File: config.mk
export PLATFORM = asap7
export DESIGN_NAME = ibex_vrf_wb_sequencer
export DESIGN_NICKNAME = d
export VERILOG_FILES = /design/src/rtl/ibex_vrf_wb_sequencer.sv
export SDC_FILE = /design/constraint.sdc
export NUM_CORES = 1
export LEC_CHECK = 0
export ABC_AREA = 1
export BUFFER_PORTS_ARGS = -buffer_cell BUFx2_ASAP7_75t_R
export CORE_UTILIZATION = 45
export CORNER = TC
export CTS_CLUSTER_DIAMETER = 50
export DETAILED_ROUTE_END_ITERATION = 8
export HOLD_SLACK_MARGIN = 8.0
export PLACE_DENSITY = 0.81
export SYNTH_ARGS = -nofsm -noshare
export SYNTH_HDL_FRONTEND = slang
export SYNTH_SLANG_ARGS = --single-unit
File: constraint.sdc
# times in ps, capacitances in fF
create_clock -name clk_i -period 720 [get_ports clk_i]
set_clock_uncertainty 5 [all_clocks]
set_input_delay 72 -clock clk_i [delete_from_list [all_inputs] [get_ports clk_i]]
set_output_delay 72 -clock clk_i [all_outputs]
set_load 0.5 [all_outputs]
File: src/rtl/ibex_vrf_wb_sequencer.sv
// Vector register file write-back sequencer: round-robin arbitration between the
// vector ALU and LSU, issuing each granted result group as one register write per cycle.
module ibex_vrf_wb_sequencer #(
  parameter int unsigned VLEN   = 32,
  parameter int unsigned NBEATS = 4,
  parameter int unsigned AW     = 5
) (
  input  logic                         clk_i,
  input  logic                         rst_i,
  input  logic                         flush_i,
  input  logic [1:0]                   req_valid_i,
  output logic [1:0]                   req_ready_o,
  input  logic [2*AW-1:0]              req_vd_i,
  input  logic [5:0]                   req_vlmul_i,
  input  logic [2*NBEATS*VLEN-1:0]     req_data_i,
  input  logic [2*NBEATS*VLEN/8-1:0]   req_be_i,
  output logic                         vrf_we_o,
  output logic [AW-1:0]                vrf_waddr_o,
  output logic [VLEN-1:0]              vrf_wdata_o,
  output logic [VLEN/8-1:0]            vrf_wbe_o,
  output logic [1:0]                   done_o,
  output logic                         err_o,
  output logic                         err_src_o,
  output logic [2**AW-1:0]             pending_o
);

  localparam int unsigned BEW  = VLEN / 8;
  localparam int unsigned GDW  = NBEATS * VLEN;
  localparam int unsigned GBW  = NBEATS * BEW;
  localparam int unsigned BW   = $clog2(NBEATS);
  localparam int unsigned NREG = 2 ** AW;

  typedef enum logic {
    IDLE  = 1'b0,
    WRITE = 1'b1
  } state_e;

  typedef struct packed {
    logic [AW-1:0]  vd;
    logic [BW-1:0]  last;
    logic           src;
    logic [GDW-1:0] data;
    logic [GBW-1:0] be;
  } group_t;

  state_e          state_q, state_d;
  group_t          grp_q, grp_d, emit_grp;
  logic [BW-1:0]   beat_q, beat_d;
  logic            rr_q, rr_d;

  logic            we_d, err_d, err_src_d, emit;
  logic [AW-1:0]   waddr_d;
  logic [VLEN-1:0] wdata_d;
  logic [BEW-1:0]  wbe_d;
  logic [1:0]      done_d;
  logic [NREG-1:0] pend_d;

  logic            gnt_idx, any_valid, take;
  logic [AW-1:0]   sel_vd;
  logic [2:0]      sel_vlmul;
  logic [GDW-1:0]  sel_data;
  logic [GBW-1:0]  sel_be;
  logic [BW-1:0]   sel_last;
  logic            sel_illegal;

  // Registers lo..hi inclusive; hi never wraps because groups are aligned.
  function automatic logic [NREG-1:0] span_mask(input logic [AW-1:0] lo,
                                                input logic [AW-1:0] hi);
    logic [NREG-1:0] m;
    m = '0;
    for (int unsigned i = 0; i < NREG; i++) begin
      m[i] = (AW'(i) >= lo) && (AW'(i) <= hi);
    end
    return m;
  endfunction

  // Round-robin pick and decode of the granted requester's group
  always_comb begin
    any_valid = |req_valid_i;
    gnt_idx   = req_valid_i[rr_q] ? rr_q : ~rr_q;
    sel_vd    = gnt_idx ? req_vd_i[AW +: AW]       : req_vd_i[0 +: AW];
    sel_vlmul = gnt_idx ? req_vlmul_i[3 +: 3]      : req_vlmul_i[0 +: 3];
    sel_data  = gnt_idx ? req_data_i[GDW +: GDW]   : req_data_i[0 +: GDW];
    sel_be    = gnt_idx ? req_be_i[GBW +: GBW]     : req_be_i[0 +: GBW];
    sel_last    = '0;
    sel_illegal = 1'b0;
    case (sel_vlmul)
      3'b000: begin sel_last = BW'(0); sel_illegal = 1'b0;          end
      3'b001: begin sel_last = BW'(1); sel_illegal = sel_vd[0];     end
      3'b010: begin sel_last = BW'(3); sel_illegal = |sel_vd[1:0];  end
      default: begin sel_last = BW'(0); sel_illegal = 1'b1;         end
    endcase
    take        = !flush_i && any_valid &&
                  ((state_q == IDLE) || (beat_q == grp_q.last));
    req_ready_o = take ? (gnt_idx ? 2'b10 : 2'b01) : 2'b00;
  end

  // Next state and next registered outputs
  always_comb begin
    state_d   = state_q;
    grp_d     = grp_q;
    beat_d    = beat_q;
    rr_d      = rr_q;
    emit      = 1'b0;
    emit_grp  = grp_q;
    we_d      = 1'b0;
    waddr_d   = '0;
    wdata_d   = '0;
    wbe_d     = '0;
    done_d    = '0;
    err_d     = 1'b0;
    err_src_d = 1'b0;
    pend_d    = '0;

    if (flush_i) begin
      state_d = IDLE;
    end else if (state_q == WRITE && beat_q != grp_q.last) begin
      beat_d = beat_q + BW'(1);
      emit   = 1'b1;
    end else if (take) begin
      rr_d = ~gnt_idx;
      if (sel_illegal) begin
        state_d   = IDLE;
        err_d     = 1'b1;
        err_src_d = gnt_idx;
      end else begin
        grp_d.vd   = sel_vd;
        grp_d.last = sel_last;
        grp_d.src  = gnt_idx;
        grp_d.data = sel_data;
        grp_d.be   = sel_be;
        beat_d     = '0;
        state_d    = WRITE;
        emit       = 1'b1;
        emit_grp   = grp_d;
      end
    end else begin
      state_d = IDLE;
    end

    if (emit) begin
      we_d    = 1'b1;
      waddr_d = emit_grp.vd + AW'(beat_d);
      wdata_d = emit_grp.data[32'(beat_d) * VLEN +: VLEN];
      wbe_d   = emit_grp.be[32'(beat_d) * BEW +: BEW];
      pend_d  = span_mask(waddr_d, emit_grp.vd + AW'(emit_grp.last));
      if (beat_d == emit_grp.last) begin
        done_d[emit_grp.src] = 1'b1;
      end
    end
  end

  always_ff @(posedge clk_i or posedge rst_i) begin
    if (rst_i) begin
      state_q     <= IDLE;
      grp_q       <= '0;
      beat_q      <= '0;
      rr_q        <= 1'b0;
      vrf_we_o    <= 1'b0;
      vrf_waddr_o <= '0;
      vrf_wdata_o <= '0;
      vrf_wbe_o   <= '0;
      done_o      <= '0;
      err_o       <= 1'b0;
      err_src_o   <= 1'b0;
      pending_o   <= '0;
    end else begin
      state_q     <= state_d;
      grp_q       <= grp_d;
      beat_q      <= beat_d;
      rr_q        <= rr_d;
      vrf_we_o    <= we_d;
      vrf_waddr_o <= waddr_d;
      vrf_wdata_o <= wdata_d;
      vrf_wbe_o   <= wbe_d;
      done_o      <= done_d;
      err_o       <= err_d;
      err_src_o   <= err_src_d;
      pending_o   <= pend_d;
    end
  end

endmodule
# Yosys cells after proc, flatten, opt, wreduce, memory -nomap -nowiden
# Index checks and enable logic that the tools add are counted.
# op_classes
addsub	3
order_cmp	65
eq_ne	6
shifts	2
mux	42
n_bitwise	5
n_reduce_logical	40
# op_table
op	count
$mux W152	4
$mux W128	1
$shiftx A128 B8 Y32	1
$le A5 B5 Y1 const A	16
$ge A5 B5 Y1 const A	15
$mux W32	2
$ge A4 B5 Y1 const A	8
$le A4 B5 Y1 const A	8
$logic_and A1 B1 Y1	34
$ge A3 B5 Y1 const A	4
$le A3 B5 Y1 const A	4
$mux W1	19
$mux W16	1
$mux W2	8
$shiftx A16 B5 Y4	1
$add A5 B2 Y5	2
$ge A1 B5 Y1 const A	2
$ge A2 B5 Y1 const A	2
$le A2 B5 Y1 const A	2
$mux W5	2
$le A1 B5 Y1 const A	1
$not A1 Y1	5
$eq A2 B2 Y1	2
$lt A1 B2 Y1 const B	2
16 further kinds	17
# totals
regBits	234
in_bits	309
out_inout_bits	80
word_cells	179

# Longest topological paths before layout
# Gate-level depths: netlist of run 1.
# logic_depth
word_depth	16
mapped_depth	21
depth_no_buf	20

# Worst setup path before layout of run 1
# No wires, ideal clock.
# synth_path
kind	register to register
start	register rr_q
end	register pending_o[4]
setup_time_ps	26.5
arrival_time_ps	600.4
required_ps	688.5
slack_ps	88.1
stages_incl_launch_ff	19
path_buffers	1
synth_period_minus_slack_ps	631.9
cell_sequence	DFFASRHQNx1 -> NOR2x1 -> OAI21x1 -> NAND2x1 -> NAND2x1 -> NAND3x1 -> NAND3x2 -> INVx2 -> AO21x1 -> AOI22x1 -> INVx1 -> BUFx2 -> FAx1 -> INVx1 -> AOI21x1 -> NAND2x1 -> XOR2x2 -> NAND2x1 -> NOR3x1
# synth_via
elab_chain_cells	14
elab_cells_between_ends	30
cone_classes	2 x add/sub; 2 x order compare; 2 x eq/ne; 20 x mux; 1 x bitwise; 3 x reduce/logical
# synth_lines
element	line_no	rtl
from (decl)	49	logic rr_q, rr_d;
from (signal assigned)	171	rr_q <= rr_d;
$mux W1 (implied by the code) (2 in series)	80	gnt_idx = req_valid_i[rr_q] ? rr_q : ~rr_q;
$mux W1 *	80	
$mux W3 / $mux W5 (equally long branches)	82, 81	
$eq A3 B2 Y1, or another cell as far along	87	case (sel_vlmul)
$pmux W1 S3 / $pmux W2 S2 (equally long branches)	87	
$mux W152 / $mux W2 (equally long branches) (2 in series)	-	
$mux W152 / $mux W2 (equally long branches)	117	end else if (state_q == WRITE && beat_q != grp_q.last) begin
$mux W152 / $mux W2 (equally long branches)	115	if (flush_i) begin
$add A5 B2 Y5 (on tied branches)	143, 146	
$ge A3 B5 Y1 / $le A3 B5 Y1 (equally long branches)	72	m[i] = (AW'(i) >= lo) && (AW'(i) <= hi);
$logic_and A1 B1 Y1	72	
$mux W32 *	141	if (emit) begin
net pend_d[4]	56	logic [NREG-1:0] pend_d;
to (signal assigned)	179	pending_o <= pend_d;
to (decl)	24	output logic [2**AW-1:0] pending_o
# The timed path passes the listed nets; every way through them passes the cells marked *. The select of a mux whose other input is x is not followed.
# A chain may end at the register's enable or synchronous reset.

# Worst setup path in the final report of run 1
# layout_path
start	register rr_q
end	register pending_o[21]
# layout_via
elab_chain_cells	14
elab_cells_between_ends	30
cone_classes	2 x add/sub; 2 x order compare; 2 x eq/ne; 20 x mux; 1 x bitwise; 3 x reduce/logical
# layout_lines
element	line_no
$mux W1 (implied by the code) (2 in series)	80
$mux W1 *	80
$mux W3 / $mux W5 (equally long branches)	82, 81
$eq A3 B2 Y1, or another cell as far along	87
$pmux W1 S3 / $pmux W2 S2 (equally long branches)	87
$mux W152 / $mux W2 (equally long branches) (2 in series)	-
$mux W152 / $mux W2 (equally long branches)	117
$mux W152 / $mux W2 (equally long branches)	115
$add A5 B2 Y5 (on tied branches)	143, 146
$ge A5 B5 Y1 / $le A5 B5 Y1 (equally long branches)	72
$logic_and A1 B1 Y1	72
$mux W32 *	141
net pend_d[21]	56
# Marks and branches as above.

==> impl_metrics.tcl, run 1 <==
set metrics [dict create \
    status "finished with violations" \
    failed_checks "slew limit" \
    ys_seq_elements 234 \
    rsz0062_at_grt "no" \
    drc_errors 0 \
    utilization_pct 57.51 \
    drt_iter0_drc 350 \
    multi_input_area_um2 99.81 \
    synth_cells 1570 \
    p_per_area_nw_per_um2 8475 \
    drive_gt1_share_pct 33.41 \
    rows 78 \
    hpwl_um 3558 \
    place.gp.congestion 0.5775 \
    setup_viol 0 \
    endpoint_kind "flip-flop" \
    arrival_ps 730 \
    boundaryPins 389 \
    area_growth_syn_to_layout_pct 26.41 \
    diodes 0 \
    fin_tns_setup_ps 0 \
    first_pass_iters 4 \
    hp-class "primary input to flip-flop" \
    fmax_mhz 1534 \
    vias_per_cell 6.629 \
    cts_max_path_buffers 3 \
    tritoncts "done" \
    cts_resized 0 \
    async_reset_ff_share_pct 100.0 \
    netlist_area_um2 203.3 \
    regArea_um2 88.70 \
    drv_slew 32 \
    worst_slew_pin_slew_ps 332.4 \
    hold_viol_final 0 \
    cp_max_fo 51 \
    grt_max_degree 161 \
    cts_buffers 29 \
    die_w_um 23.26 \
    place_area_um2 240.4 \
    syn_area_per_cell_um2 0.1295 \
    htreeDepth 1 \
    start_util_pct 45.50 \
    ys.flop_type "DFFASRHQNx1" \
    post-cts-setup-buffers 0 \
    post-route-period-util_pct 90.57 \
    slew_headroom_pct -3.880 \
    yosys_warnings 1 \
    synth-seq-area-share_pct 43.62 \
    io_buffers 388 \
    synth_area_leaders "DFFASRHQNx1 44%, AO21x1 16%, NOR2x1 8.7%" \
    critical_path_class "flip-flop to flip-flop" \
    drt-total-wl_um 4960 \
    yosysTopAreaCellShare_pct 43.62 \
    fp.dieH_um 23.26 \
    yosysTopAreaCell "DFFASRHQNx1" \
    cts_root_buf "BUFx4" \
    dieArea_um2 540.9 \
    ant_nets 0 \
    period_needed_ps 652.1 \
    grt_pass1_vias 15525 \
    clock_sinks 234 \
    critical_path_required_ps 798 \
    synth_cell_types 30 \
    track_usage_pct 10.91 \
    cap_violations 0 \
    overflow 0 \
    ir_drop_mv 3.299 \
    final_nets 2559 \
    leakagePower_nw 174.8 \
    grt_pass1_wl_um 7715 \
    core_um2 446.9 \
    start_kind "flip-flop" \
    routedWlPerCell_um 2.045 \
    clk_pin_slew_ps 17 \
    worstSkewPairLatency_ps 104 \
    fillers 2221 \
    fin_area_um2 257.0 \
    via_count 16076 \
]
-- sequential cells by signal (all words and copies together) (netlist names) --
register and cells:
grp_q 152, pending_o 32, vrf_wdata_o 32, vrf_waddr_o 5
vrf_wbe_o 4, beat_q 2, done_o 2, err_o 1
err_src_o 1, rr_q 1, state_q 1, vrf_we_o 1
-- synth_stat cells, drive strengths merged (2+ instances only) --
cell type / count
OA21: 6
NAND2: 131
XNOR2: 4
AND2: 152
XOR2: 8
DFFASRHQN: 234
INV: 155
OAI21: 29
FA: 2
AO21: 374
NAND3: 7
AOI21: 62
NOR2: 205
AND3: 2
BUF: 105
OR3: 80
NOR3: 8
-- cells in the final DEF (no fill, tap or decap), types with 3 or more instances in the layout --
cell type	Yosys	final
BUFx2	90	508
AO21x1	374	373
DFFASRHQNx1	234	234
TIEHIx1	1	234
NOR2x1	202	202
AND2x2	152	152
INVx1	151	148
NAND2x1	127	127
OR3x1	80	80
AOI21x1	62	62
BUFx8	0	33
OAI21x1	29	29
BUFx3	13	10
NOR3x1	8	8
XOR2x2	8	8
BUFx10	0	7
OA21x2	6	6
NAND3x1	6	6
INVx2	4	4
XNOR2x2	4	4
NAND2x2	4	4
INVx3	0	4
NOR2x2	3	3
BUFx4	0	3
BUFx6f	1	3
-- report_power, final --
part           switching (W)  leakage [nW]  internal [W]
sequential         0.0000778          38.5      0.000553
combinational       0.000686           125      0.000517
clock               0.000144          10.8      0.000200
total               0.000908           175       0.00127
-- logic make-up after synthesis --
group	Yosys count	synth area share [%]
AO/OA/AOI/OAI	475	21.91
flip-flops	234	43.62
adder cells (fa/ha/maj)	2	0.2008
AND/OR/NAND/NOR	586	26.02
buffers and inverters	260	7.278
XOR/XNOR	12	0.9464
other	1	0.02151
-- critical path, stage by stage, from the launching register on --
cell and delay, ps:
DFFASRHQNx1 78, INVx2 19, NOR2x2 30, NOR2x2 35, NAND2x1 19, OA21x2 29, INVx1 12, AOI21x1 21
NAND3x2 33, INVx8 37, NAND2x1 30, AOI21x1 28, INVx1 18, FAx1 84, INVx1 43, NOR2x1 40
NOR2x1 27, NOR2x1 18, AOI21x1 16
-- cell type report --
class | instances | area share [%]
multi-input combinational | 1075 | 38.83
sequential | 234 | 34.51
timing repair buffer | 519 | 14.96
tie | 234 | 3.982
clock buffer | 45 | 2.876
inverter | 155 | 2.745
tap | 156 | 1.770
clock inverter | 7 | 0.3233
-- through the flow --
step / hold WS [ps] / std cells / setup WS [ps] / power [W]
after floorplan: 59.32 / 1803 / 88.10 / 0.001661
after global placement: 61.19 / 2257 / 75.13 / 0.001808
after detailed placement: 60.65 / 2257 / 59.63 / 0.001823
after CTS: 8.038 / 2422 / 74.23 / 0.002178
after global routing: 8.006 / 2425 / 39.61 / 0.002261
final: 15.46 / 2425 / 67.93 / 0.002179
-- metal layers --
metal | part of all wire [%] | up-vias | wire [um] | GRT usage, %
M1 | - | 6163 | - | -
M2 | 33 | 8523 | 1648 | 23.73
M3 | 49 | 1135 | 2447 | 22.75
M4 | 13 | 255 | 629 | 4.117
M5 | 4.7 | 0 | 234 | 2.813
M6 | 0 | 0 | 0 | 0
M7 | 0 | - | 0 | 0
-- timing repair --
| item | 4_1_cts | 5_1_grt |
|---|---|---|
| hold endpoints to repair | 183 | 10 |
| hold buffers | 113 | 3 |
| endpoints found under the setup margin | 0 | 0 |
-- path summary, 6_finish.rpt --
check | end | slack (ps) | startpoint | cells after the start
worst max-delay path | pending_o[21]$_DFF_PP0_ | 68 | rr_q$_DFFE_PP0P_ | 18
worst min-delay path | vrf_we_o$_DFF_PP0_ | 15 | flush_i | 4
worst max register to register | pending_o[21]$_DFF_PP0_ | 68 | rr_q$_DFFE_PP0P_ | 18
worst min register to register | grp_q[85]$_DFF_PP0_ | 61 | grp_q[85]$_DFF_PP0_ | 2
max in group asynchronous | grp_q[146]$_DFF_PP0_ | 518 | rst_i | 5
min in group asynchronous | grp_q[19]$_DFF_PP0_ | 19 | rst_i | 4
Note: power is estimated with default switching activity, not from simulation.
==> run 2: changes to the inputs <==
--- a/config.mk
+++ b/config.mk
@@ -5,14 +5,13 @@
 export SDC_FILE = /design/constraint.sdc
 export NUM_CORES = 1
 export LEC_CHECK = 0
-export ABC_AREA = 1
 export BUFFER_PORTS_ARGS = -buffer_cell BUFx2_ASAP7_75t_R
-export CORE_UTILIZATION = 45
+export CORE_UTILIZATION = 50
 export CORNER = TC
 export CTS_CLUSTER_DIAMETER = 50
 export DETAILED_ROUTE_END_ITERATION = 8
 export HOLD_SLACK_MARGIN = 8.0
-export PLACE_DENSITY = 0.81
+export PLACE_DENSITY = 0.87
 export SYNTH_ARGS = -nofsm -noshare
 export SYNTH_HDL_FRONTEND = slang
 export SYNTH_SLANG_ARGS = --single-unit
==> run 2 against run 1 <==
Against the previous run:
- the run ends with slew limit, setup timing unresolved
- sequential power grew 7.3%
- design area grew 2.2%
- global-route usage grew 1.7 points
- wire length grew 5.7%
- final cell count grew 1.3%
- non-clock buffer count grew 111
- first-iteration DRC count grew 47%
- largest power group unchanged
==> impl_metrics.tcl, run 2 <==
set metrics [dict create \
    failed_checks "slew limit, setup timing" \
    drive_gt1_share_pct 43.59 \
    synth_most_common_cell "INVx1" \
    p_per_area_nw_per_um2 8450 \
    cp_max_fo 182 \
    final_nets 2598 \
    ys.flop_type "DFFASRHQNx1" \
    combPwrFrac_pct 53.5 \
    ys_seq_elements 234 \
    fin_area_um2 262.7 \
    crit_path_end "vrf_wdata_o[21]$_DFF_PP0_" \
    yosysTopAreaCell "DFFASRHQNx1" \
    synth-seq-area-share_pct 44.09 \
    drt-total-wl_um 5244 \
    most-common-layout-cells "615 x BUFx2, 271 x INVx1, 234 x DFFASRHQNx1, 234 x TIEHIx1, 207 x OA211x2" \
    routedWlPerCell_um 2.135 \
    via_count 17085 \
    p_clk_share_pct 15.9 \
    m2_length_um 1584 \
    drc_errors 0 \
    drt_iter0_drc 513 \
    fillers 1703 \
    critical_path_required_ps 797 \
    first_pass_iters 4 \
    critPathLaunch "rr_q$_DFFE_PP0P_" \
    rrSetupSlack_ps -80 \
    hold_viol_final 0 \
    worst_slew_pin_slew_ps 583.1 \
    dieArea_um2 486.6 \
    syn_area_per_cell_um2 0.1326 \
    track_usage_pct 12.62 \
    ant_nets 0 \
    netlist_area_um2 201.2 \
    tritoncts "done" \
    async_reset_ff_share_pct 100.0 \
    clk_pin_slew_ps 17 \
    setup_ws_ps -80.08 \
    slew_headroom_pct -82.23 \
    core_um2 393.8 \
    diodes 0 \
    start_util_pct 51.09 \
    die_w_um 22.06 \
    status "finished with violations" \
    arrival_ps 877 \
    layout_commonest_cell "BUFx2" \
    p_total_w 0.002220 \
    start_kind "flip-flop" \
    htreeDepth 1 \
    post-route-period-util_pct 111.1 \
    hold_ws_ps 19.47 \
    boundaryPins 389 \
    cts_resized 0 \
    synth_area_leaders "DFFASRHQNx1 44%, OA211x2 12%, NAND2x1 6.7%" \
    place.gp.congestion 0.6051 \
    cts_max_path_buffers 3 \
    hp-class "primary input to flip-flop" \
    vias_per_cell 6.956 \
    drv_slew 148 \
    ir_drop_mv 3.296 \
    clock_sinks 234 \
    overflow 0 \
    cts_buffers 29 \
    yosysTopAreaCellShare_pct 44.09 \
    multi_input_area_um2 90.99 \
    post-cts-setup-buffers 0 \
    fp.dieH_um 22.06 \
    rows 73 \
    wl_m4_um 760 \
    hpwl_um 3507 \
    utilization_pct 66.72 \
    period_needed_ps 800.1 \
    seqPwrFrac_pct 30.5 \
    top_regs "grp_q (152), pending_o (32), vrf_wdata_o (32)" \
    yosys_warnings 1 \
    r2r_cells 12 \
    endpoint_kind "flip-flop" \
    p_switching_w 0.0008687 \
    switching_share_pct 39.13 \
    synth_cell_types 36 \
    synth_cells 1517 \
    r2r-start "rr_q$_DFFE_PP0P_" \
    regMostFlops "grp_q" \
    area_growth_syn_to_layout_pct 30.60 \
    place_area_um2 236.9 \
    cap_violations 0 \
    grt_pass1_vias 16256 \
    largest_reg_flops 152 \
    worstSkewPairLatency_ps 104 \
    p_int_w 0.001351 \
    fmax_mhz 1250 \
    rsz0062_at_grt "no" \
    leakagePower_nw 200.4 \
    grt_pass1_wl_um 8044 \
    r2r-end "vrf_wdata_o[21]$_DFF_PP0_" \
    critical_path_class "flip-flop to flip-flop" \
    regArea_um2 88.70 \
    io_buffers 388 \
    setup_viol 68 \
    synthTopCellsByCount "272 x INVx1, 234 x DFFASRHQNx1, 207 x OA211x2" \
    cts_root_buf "BUFx4" \
    grt_max_degree 183 \
    fin_tns_setup_ps -1953 \
    dr_wl_m3_um 2571 \
]
==> run 2: changes by cell type in the layout (fill, tap and decap cells not counted), sizes merged, moves of 114 or more <==
cell   previous run  this run
INV             161       281
NOR2            205         7
OA211             0       207
AO21            374        86
BUF             564       678
AND2            152        24
==> run 2: worst min-delay path by stage <==
stage	from	end	slack [ps]	depth (start not counted)
2_1_floorplan	grp_q[0]$_DFF_PP0_	grp_q[0]$_DFF_PP0_	49	1
6_report	flush_i	vrf_we_o$_DFF_PP0_	19	4
3_3_place_gp	grp_q[45]$_DFF_PP0_	grp_q[45]$_DFF_PP0_	50	1
3_5_place_dp	grp_q[46]$_DFF_PP0_	grp_q[46]$_DFF_PP0_	50	1
4_1_cts	rst_i	vrf_wdata_o[26]$_DFF_PP0_	12	3
5_1_grt	req_data_i[51]	grp_q[67]$_DFF_PP0_	13	5
==> run 2: final cells by class <==
| class | instances | area share [%] |
|---|---|---|
| multi-input cells | 882 | 34.63 |
| flip-flops and latches | 234 | 33.76 |
| repair buffers | 630 | 18.22 |
| inverters | 276 | 4.650 |
| tie cells | 234 | 3.895 |
| clock buffers | 48 | 2.935 |
| well taps | 146 | 1.620 |
| clock inverters | 6 | 0.2886 |
==> run 2: through the flow <==
stage          cells  setup WS (ps)
6_report        2456         -80.08
5_1_grt         2456          41.15
4_1_cts         2451          76.75
3_5_place_dp    2178          68.57
3_3_place_gp    2178          89.04
2_1_floorplan   1750          118.6
==> run 2: kinds of logic after synthesis <==
kind of cell | count (synthesis) | share of synthesized area, %
adder cells (fa/ha/maj) | 2 | 0.2029
flip-flops | 234 | 44.09
buffers and inverters | 400 | 10.67
other | 1 | 0.02174
AND/OR/NAND/NOR | 351 | 15.50
XOR/XNOR | 12 | 0.9711
AO/OA/AOI/OAI | 517 | 28.55
==> run 2: critical path, cell delays in order (launching register included) <==
cell and delay, ps:
DFFASRHQNx1 71, INVx2 22, AND2x4 51, OR4x1 38, AOI211x1 26, BUFx3 48, OA21x2 46, BUFx10 31
OA211x2 158, BUFx2 27, AOI21x1 16, AO21x1 24, OA211x2 26
==> run 2: per-layer routing <==
metal	up-vias	track usage, %
M7	-	0
M6	2	0
M5	2	4.391
M4	284	4.859
M3	1407	26.18
M2	9021	26.54
M1	6369	-
==> run 2: power by group through the flow <==
stage	clock network (W)	logic (W)	registers, W
floorplan	0	0.000973	0.000674
global placement	0	0.00111	0.000681
detailed placement	0	0.00113	0.000685
CTS	0.000355	0.00116	0.000676
global route	0.000367	0.00123	0.000685
finish	0.000354	0.00119	0.000677
==> run 2: repair_timing <==
item | 4_1_cts | 5_1_grt
endpoints found under the setup margin | 0 | 0
hold buffers | 219 | 2
endpoints found under the hold margin | 148 | 39
==> run 3: changes to the inputs <==
--- a/config.mk
+++ b/config.mk
@@ -6,6 +6,7 @@
 export NUM_CORES = 1
 export LEC_CHECK = 0
 export BUFFER_PORTS_ARGS = -buffer_cell BUFx2_ASAP7_75t_R
+export CORE_MARGIN = 3
 export CORE_UTILIZATION = 50
 export CORNER = TC
 export CTS_CLUSTER_DIAMETER = 50
==> run 3 against run 2 <==
Against the previous run:
- the run ends with slew limit unresolved
- critical path type unchanged
- hold slack got worse by 6.3 ps
- combinational power barely moved
- final cell count fell by 0.33%
- clock-buffer cell count rose by 1
- flip-flop and latch count did not move
- register-to-register slack improved by 140 ps
- die area rose by 40%
- largest power group unchanged
- global-route usage fell by 2.5 points
- non-clock buffer count fell by 5
- clock power fell by 8.2%
- sequential power barely moved
- critical endpoint is now vrf_wdata_o[18]$_DFF_PP0_
==> impl_metrics.tcl, run 3 (synthesis results as in run 2) <==
set metrics [dict create \
    r2r_cells 11 \
    r2r-start "rr_q$_DFFE_PP0P_" \
    slowest_delay_ps 108 \
    io_buffers 388 \
    cap_violations 0 \
    cp_top_family "compound AO/OA/AOI/OAI gates" \
    grt_pass1_vias 16048 \
    tritoncts "done" \
    path_buf_inv 3 \
    drt_iter0_drc 550 \
    fin_tns_setup_ps 0 \
    boundaryPins 389 \
    ir_drop_mv 3.468 \
    dieArea_um2 679.1 \
    dp_cells 2178 \
    drc_errors 0 \
    hpwl_um 4304 \
    hold_path_depth 4 \
    vias_per_cell 7.039 \
    slowest_stage "OA211x2" \
    largest_reg_flops 152 \
    diodes 0 \
    wl_m4_um 1045 \
    routedWlPerCell_um 2.450 \
    p_per_area_nw_per_um2 8366 \
    slew_headroom_pct -2.008 \
    overflow 0 \
    start_util_pct 50.95 \
    clk_pin_slew_ps 17 \
    drt-total-wl_um 5997 \
    drv_slew 42 \
    leakagePower_nw 196.2 \
    layoutNonFillerInstCount 2448 \
    endpoint_kind "flip-flop" \
    critical_path_class "flip-flop to flip-flop" \
    critical_path_required_ps 794 \
    cts_root_buf "BUFx4" \
    place.gp.congestion 0.6048 \
    cp_max_fo 94 \
    arrival_ps 733 \
    critPathLaunch "rr_q$_DFFE_PP0P_" \
    post-route-period-util_pct 91.44 \
    rows 73 \
    fillers 1762 \
    period_needed_ps 658.4 \
    track_usage_pct 10.08 \
    worstSkewPairLatency_ps 102 \
    worst_slew_pin_slew_ps 326.4 \
    start_kind "flip-flop" \
    layout_commonest_cell "BUFx2" \
    grt_pass1_wl_um 8777 \
    status "finished with violations" \
    pre_cts_slack_ps 60.89 \
    failed_checks "slew limit" \
    m2_length_um 1675 \
    setup_ws_ps 61.64 \
    cts_resized 0 \
    min-delay-start "req_data_i[1]" \
    grt_max_degree 120 \
    area_growth_syn_to_layout_pct 29.62 \
    dr_wl_m3_um 2729 \
    rsz0062_at_grt "no" \
    final_nets 2592 \
    hold_viol_final 0 \
    most-common-layout-cells "616 x BUFx2, 271 x INVx1, 234 x DFFASRHQNx1, 234 x TIEHIx1, 207 x OA211x2" \
    first_pass_iters 4 \
    via_count 17231 \
    clock_sinks 234 \
    crit_path_cell_trace "INVx2 -> AND2x4 -> OR4x1 -> AOI211x1 -> OA21x2 -> BUFx3 -> OA211x2 -> BUFx2 -> AOI21x1 -> AO21x1 -> OA211x2" \
    regMostFlops "grp_q" \
    cp.depth 11 \
    regArea_um2 88.70 \
    ant_nets 0 \
    htreeDepth 1 \
    crit_path_frequent_cell "OA211x2" \
    cts_buffers 28 \
    fp.dieH_um 26.06 \
    top_regs "grp_q (152), pending_o (32), vrf_wdata_o (32)" \
    die_w_um 26.06 \
    cts_max_path_buffers 3 \
    fmax_mhz 1519 \
    drive_gt1_share_pct 43.40 \
    multi_input_area_um2 90.99 \
    setup_viol 0 \
    hp-class "primary input to flip-flop" \
    core_um2 394.9 \
]
-- run 3: report_power, final --
group / switching, W / internal, W
clock network: 0.000137 / 0.000189
registers: 0.0000855 / 0.000591
logic: 0.000632 / 0.000548
total: 0.000854 / 0.00133
-- run 3: routing by layer --
metal / track usage, % / vias to the layer above / share of wire, %
M1: - / 6355 / -
M2: 19.03 / 9064 / 28
M3: 19.13 / 1476 / 46
M4: 6.351 / 332 / 17
M5: 5.362 / 4 / 9.1
M6: 0 / 0 / 0
M7: 0 / - / 0
-- run 3: per-stage QoR --
stage	instance area (um^2)	total power, W	hold WS (ps)	util (%)
after floorplan	211.4	0.001647	48.55	-
after global placement	236.6	0.001791	49.62	59.92
after detailed placement	236.6	0.001811	49.91	59.92
final	260.8	0.002182	13.18	66.04
after CTS	258.8	0.002161	8.084	65.54
after global routing	260.8	0.002258	8.257	66.04
-- run 3: final timing paths --
path,to,slack (ps)
setup / recovery,vrf_wdata_o[18]$_DFF_PP0_,62
min in group asynchronous,vrf_wdata_o[24]$_DFF_PP0_,26
max in group asynchronous,grp_q[51]$_DFF_PP0_,475
setup reg to reg,vrf_wdata_o[18]$_DFF_PP0_,62
hold reg to reg,grp_q[2]$_DFF_PP0_,50
hold / removal,grp_q[17]$_DFF_PP0_,13
-- run 3: repair_timing --
action,4_1_cts,5_1_grt
endpoints found under the hold margin,132,19
setup buffers,0,0
hold buffers,202,15
-- run 3: layout make-up --
cell class	count	area share, %
multi-input cells	882	34.89
repair buffers	625	17.99
inverters	276	4.685
flip-flops and latches	234	34.02
clock buffers	49	2.795
well taps	146	1.633
clock inverters	2	0.06709
tie cells	234	3.925
-- run 3: worst min-delay path, cell delays in order --
cell     delay [ps]
BUFx2            16
NAND2x1          11
OA211x2          25
AOI21x1          10
